[config.mk]
export PLATFORM = ihp-sg13g2
export DESIGN_NAME = param_arbiter_fsm
export DESIGN_NICKNAME = d
export VERILOG_FILES = /design/src/rtl/param_arbiter_fsm.sv
export SDC_FILE = /design/constraint.sdc
export NUM_CORES = 1
export LEC_CHECK = 0
export BUFFER_PORTS_ARGS = -buffer_cell sg13g2_buf_2
export CORE_AREA = 18 18 81 84
export CTS_BUF_LIST = sg13g2_buf_4
export DETAILED_ROUTE_END_ITERATION = 8
export DIE_AREA = 0 0 99 102
export PLACE_DENSITY = 0.68
export SYNTH_ARGS = -nofsm -noshare
export SYNTH_HDL_FRONTEND = slang
export SYNTH_SLANG_ARGS = --single-unit
[constraint.sdc]
create_clock -name clk -period 1.8 [get_ports clk]
set_clock_uncertainty 0.2 [all_clocks]
set_input_delay 0.09 -clock clk [delete_from_list [all_inputs] [get_ports clk]]
set_output_delay 0.09 -clock clk [all_outputs]
set_load 0.005 [all_outputs]
[src/rtl/param_arbiter_fsm.sv]
// Two-state request arbiter: fixed-priority or round-robin selection with an
// optional hold limit that forces the owner off the bus when others are waiting.
module param_arbiter_fsm #(
  parameter int N        = 4,
  parameter int MAX_HOLD = 8,
  parameter int IDW      = $clog2(N)
) (
  input  logic           clk,
  input  logic           resetn,
  input  logic           mode,
  input  logic [N-1:0]   r,
  output logic [N-1:0]   g,
  output logic [IDW-1:0] grant_id,
  output logic           busy,
  output logic           expire
);

  localparam int CW = IDW + 1;
  localparam logic [7:0]     HOLD_LIM = 8'(MAX_HOLD);
  localparam logic [7:0]     SAT_LIM  = (MAX_HOLD != 0) ? 8'(MAX_HOLD) : 8'hFF;
  localparam logic [IDW-1:0] LAST_RST = IDW'(N - 1);

  // Sparse encoding so any corrupted value falls into the default branch.
  typedef enum logic [1:0] {
    IDLE  = 2'b01,
    GRANT = 2'b10
  } state_t;

  state_t         state_q, state_d;
  logic [IDW-1:0] owner_q, owner_d;
  logic [IDW-1:0] last_q, last_d;
  logic [7:0]     hold_cnt_q, hold_cnt_d;
  logic           expire_q, expire_d;

  logic [N-1:0]   owner_oh;
  logic [N-1:0]   other_req;
  logic           owner_req;
  logic           forced;
  logic [IDW-1:0] fix_win;
  logic [IDW-1:0] rr_win;
  logic           rr_found;
  logic [CW-1:0]  rr_cand;
  logic [IDW-1:0] win;

  genvar gi;
  generate
    for (gi = 0; gi < N; gi++) begin : g_onehot
      assign owner_oh[gi] = (owner_q == IDW'(gi));
    end
  endgenerate

  assign other_req = r & ~owner_oh;
  assign owner_req = |(r & owner_oh);
  assign forced    = (MAX_HOLD != 0) && (hold_cnt_q == HOLD_LIM) &&
                     owner_req && (|other_req);

  always_comb begin
    fix_win = '0;
    for (int i = N - 1; i >= 0; i--) begin
      if (r[i]) fix_win = IDW'(i);
    end
  end

  // Scan last+1 .. last+N with a single conditional subtract instead of a modulo.
  always_comb begin
    rr_win   = '0;
    rr_found = 1'b0;
    rr_cand  = '0;
    for (int k = 1; k <= N; k++) begin
      rr_cand = {1'b0, last_q} + CW'(k);
      if (rr_cand >= CW'(N)) rr_cand = rr_cand - CW'(N);
      if (!rr_found && r[rr_cand[IDW-1:0]]) begin
        rr_found = 1'b1;
        rr_win   = rr_cand[IDW-1:0];
      end
    end
  end

  assign win = mode ? rr_win : fix_win;

  always_comb begin
    state_d    = state_q;
    owner_d    = owner_q;
    last_d     = last_q;
    hold_cnt_d = hold_cnt_q;
    expire_d   = 1'b0;
    case (state_q)
      IDLE: begin
        hold_cnt_d = 8'd0;
        if (|r) begin
          state_d    = GRANT;
          owner_d    = win;
          last_d     = win;
          hold_cnt_d = 8'd1;
        end
      end
      GRANT: begin
        if (!owner_req) begin
          state_d    = IDLE;
          hold_cnt_d = 8'd0;
        end else if (forced) begin
          state_d    = IDLE;
          hold_cnt_d = 8'd0;
          expire_d   = 1'b1;
        end else if (hold_cnt_q != SAT_LIM) begin
          hold_cnt_d = hold_cnt_q + 8'd1;
        end
      end
      default: begin
        state_d    = IDLE;
        hold_cnt_d = 8'd0;
      end
    endcase
  end

  always_ff @(posedge clk) begin
    if (!resetn) begin
      state_q    <= IDLE;
      owner_q    <= '0;
      last_q     <= LAST_RST;
      hold_cnt_q <= 8'd0;
      expire_q   <= 1'b0;
    end else begin
      state_q    <= state_d;
      owner_q    <= owner_d;
      last_q     <= last_d;
      hold_cnt_q <= hold_cnt_d;
      expire_q   <= expire_d;
    end
  end

  assign busy     = (state_q == GRANT);
  assign g        = busy ? owner_oh : '0;
  assign grant_id = busy ? owner_q : '0;
  assign expire   = expire_q;

endmodule

==> results.sh <==
export IMPL_synth_seq_area_share=0.447
export IMPL_core_area_um2=4010
export IMPL_place_congestion=0.508
export IMPL_cts_tree="built"
export IMPL_grt_ovfl_total=0
export IMPL_route_detailed_drc=0
export IMPL_dpl_cell_area_um2=1860
export IMPL_clockBufferDepth=2
export IMPL_worst_slew_pin_slew_ns=0.214
export IMPL_synthDominantCellAreaShare=0.447
export IMPL_drtIter0Drc=20
export IMPL_worstSetupStartpointType="flop"
export IMPL_grt_pass1_wl_mm=4.62
export IMPL_grt_busiest_layer="Metal2"
export IMPL_status="completed"
export IMPL_htreeDepth=2
export IMPL_postCtsSetupRepairBufs=0
export IMPL_antenna_found_initial=0
export IMPL_arrival_ns=1.14
export IMPL_final_cell_count_no_fill=145
export IMPL_wl_metal2_mm=1.34
export IMPL_ys_seq_elements=15
export IMPL_postRouteAntennaNets=0
export IMPL_fin_area_um2=1970
export IMPL_fmax_ghz=0.783
export IMPL_yosysUniqueCellTypes=25
export IMPL_wl_metal3_mm=1.37
export IMPL_synth_largest_area_cell="dfrbpq_1"
export IMPL_die_h_um=102
export IMPL_relSlewSlack=0.915
export IMPL_drv_cap=0
export IMPL_p_leak_nw=132
export IMPL_port_buffers=14
export IMPL_numClockSinks=15
export IMPL_hp_class="in -> reg"
export IMPL_drv_fanout=0
export IMPL_yosysMostFrequentCell="dfrbpq_1"
export IMPL_min_period_ns=1.28
export IMPL_layout_area_overhead_vs_synth_pct=19.8
export IMPL_route_vias_total=788
export IMPL_critPathRequiredTime_ns=1.67
export IMPL_placed_cells=137
export IMPL_io_pins=15
export IMPL_crit_fanout=7
export IMPL_die_w_um=99
export IMPL_worstSetupEndpointType="flop"
export IMPL_netlist_instances=108
export IMPL_crit_chain="buf_1, mux2_1, nor4_1, nor4_2, nor2_2, a21o_1"
export IMPL_via_per_inst=5.43
export IMPL_rsz0062_at_grt="false"
export IMPL_taps=0
export IMPL_syn_area_um2=1650
export IMPL_clkSlewWorstSetupHoldPaths_ns=0.03
export IMPL_initial_core_util=0.410
export IMPL_synth_area_leaders="dfrbpq_1 45%, nor2_1 6.2%, a21oi_1 5.5%, nor2b_1 5.0%, nand2_1 3.5%"
export IMPL_critPathKind="reg -> reg"
export IMPL_finalHoldViolations=0
export IMPL_post_dp_hpwl_mm=2.11
export IMPL_setup_tns_final_ns=0
export IMPL_wl_per_cell_um=18.8
export IMPL_grt_max_degree=9
export IMPL_cp_slowest_cell="dfrbpq_1"
export IMPL_die_area_um2=10100
export IMPL_avgSynthCellArea_um2=15.2
export IMPL_clock_root_buffer="buf_4"
export IMPL_finalSetupViolCount=0
export IMPL_cellPowerDensity_nw_per_um2=397
export IMPL_drive_gt1_frac=0.152
export IMPL_rows=17
export IMPL_yosys_warnings=1
export IMPL_diodes=0
export IMPL_post_route_period_util=0.709
export IMPL_synth_main_ff_cell="dfrbpq_1"
export IMPL_synth_common_cells="15 x dfrbpq_1, 14 x nor2_1, 10 x a21oi_1"
export IMPL_grtUsageTotal=0.0424
export IMPL_final_nets=153
export IMPL_dr_pass1_iters=3
export IMPL_use_metal2=0.0950
export IMPL_grt_pass1_vias=808
export IMPL_use_metal3=0.0762
export IMPL_peakVddDrop_v=0.00222
export IMPL_cp_slowest_stage_delay_ns=0.21
export IMPL_ctsResizeCount=0
export IMPL_final_max_slew_violation_count=0
export IMPL_grt_use_metal4=0
export IMPL_dpl_worst_slack_ns=0.528
export IMPL_cts_made_buffers=5
export IMPL_clock_latency_ns=0.19
export IMPL_dr_wl_metal4_um=16
export IMPL_routed_wl_mm=2.73
export IMPL_setup_ws_ns=0.524
-- state kept, by name (all words and copies together), names as in the netlist --
signal      cells
last_q          2
state_q         2
hold_cnt_q      8
owner_q         2
expire          1
-- layout by cell type (no fill, tap or decap), drive strengths merged --
cell type | Yosys | final
buf | 3 | 23
nor4 | 4 | 4
inv | 9 | 10
dfrbpq | 15 | 15
o21ai | 5 | 5
nand3 | 3 | 3
nand2 | 8 | 8
nor2b | 9 | 9
nand4 | 3 | 3
or4 | 1 | 1
a21oi | 10 | 10
xor2 | 3 | 3
and2 | 4 | 4
mux4 | 1 | 1
tiehi | 1 | 15
dlygate4sd3 | 0 | 2
mux2 | 1 | 1
a21o | 1 | 1
or2 | 1 | 1
xnor2 | 4 | 4
and4 | 1 | 1
nor2 | 15 | 15
nor3 | 6 | 6
-- metrics by stage --
stage / util / hold slack, ns / power, mW
floorplan: - / -0.0379 / 0.574
global placement: 0.464 / 0.0689 / 0.595
CTS: 0.492 / 0.0309 / 0.791
global route: 0.492 / 0.0497 / 0.826
finish: 0.492 / 0.0442 / 0.783
detailed placement: 0.464 / 0.0647 / 0.599
-- timing repair --
action | in CTS | in global routing
hold endpoints to repair | 7 | 0
endpoints found under the setup margin | 0 | 0
hold buffers | 2 | 0
-- kinds of logic after synthesis --
| group | Yosys count | synth area share |
|---|---|---|
| AND/OR/NAND/NOR | 55 | 0.308 |
| AO/OA/AOI/OAI | 16 | 0.0904 |
| flip-flops | 15 | 0.447 |
| buffers and inverters | 12 | 0.0551 |
| XOR/XNOR | 7 | 0.0617 |
| multiplexers | 2 | 0.0342 |
| other | 1 | 0.00441 |
-- critical path: cells and delay by family, from the launching register on --
kind                   cells  cell delay (ns)
DFF                        1             0.21
AOI/OAI and AO/OA          1             0.08
muxes                      1             0.19
and+or+nand+nor            3             0.32
buffers and inverters      1             0.16
-- metal layers --
metal   vias up  part of all wire
Metal5        -                 0
Metal1      434                 -
Metal2      350              0.49
Metal4        0            0.0059
Metal3        4              0.50
-- where the power goes --
part	total, mW	internal, mW	switching, mW
Combinational	0.103	0.0486	0.0539
Clock	0.186	0.103	0.0825
Sequential	0.495	0.478	0.0164
Total	0.783	0.630	0.153
-- area by class of cell --
type                       instances  area, um2
fill                             252       2040
multi-input combinational         80        813
sequential                        15        735
timing repair buffer              20        189
tie                               15        109
clock buffer                       5       72.6
inverter                           9       49.0
clock inverter                     1       5.44
-- path summary, 6_finish.rpt --
kind,slack (ns),cells after the start,from,to
max,0.52,6,owner_q[0]$_SDFFE_PN0P_,state_q[1]$_SDFFE_PN0P_
min,0.04,4,r[1],expire$_SDFF_PN0_
max reg2reg,0.52,6,owner_q[0]$_SDFFE_PN0P_,state_q[1]$_SDFFE_PN0P_
min reg2reg,0.13,2,owner_q[0]$_SDFFE_PN0P_,owner_q[0]$_SDFFE_PN0P_
Note: power is estimated with default switching activity, not from simulation.
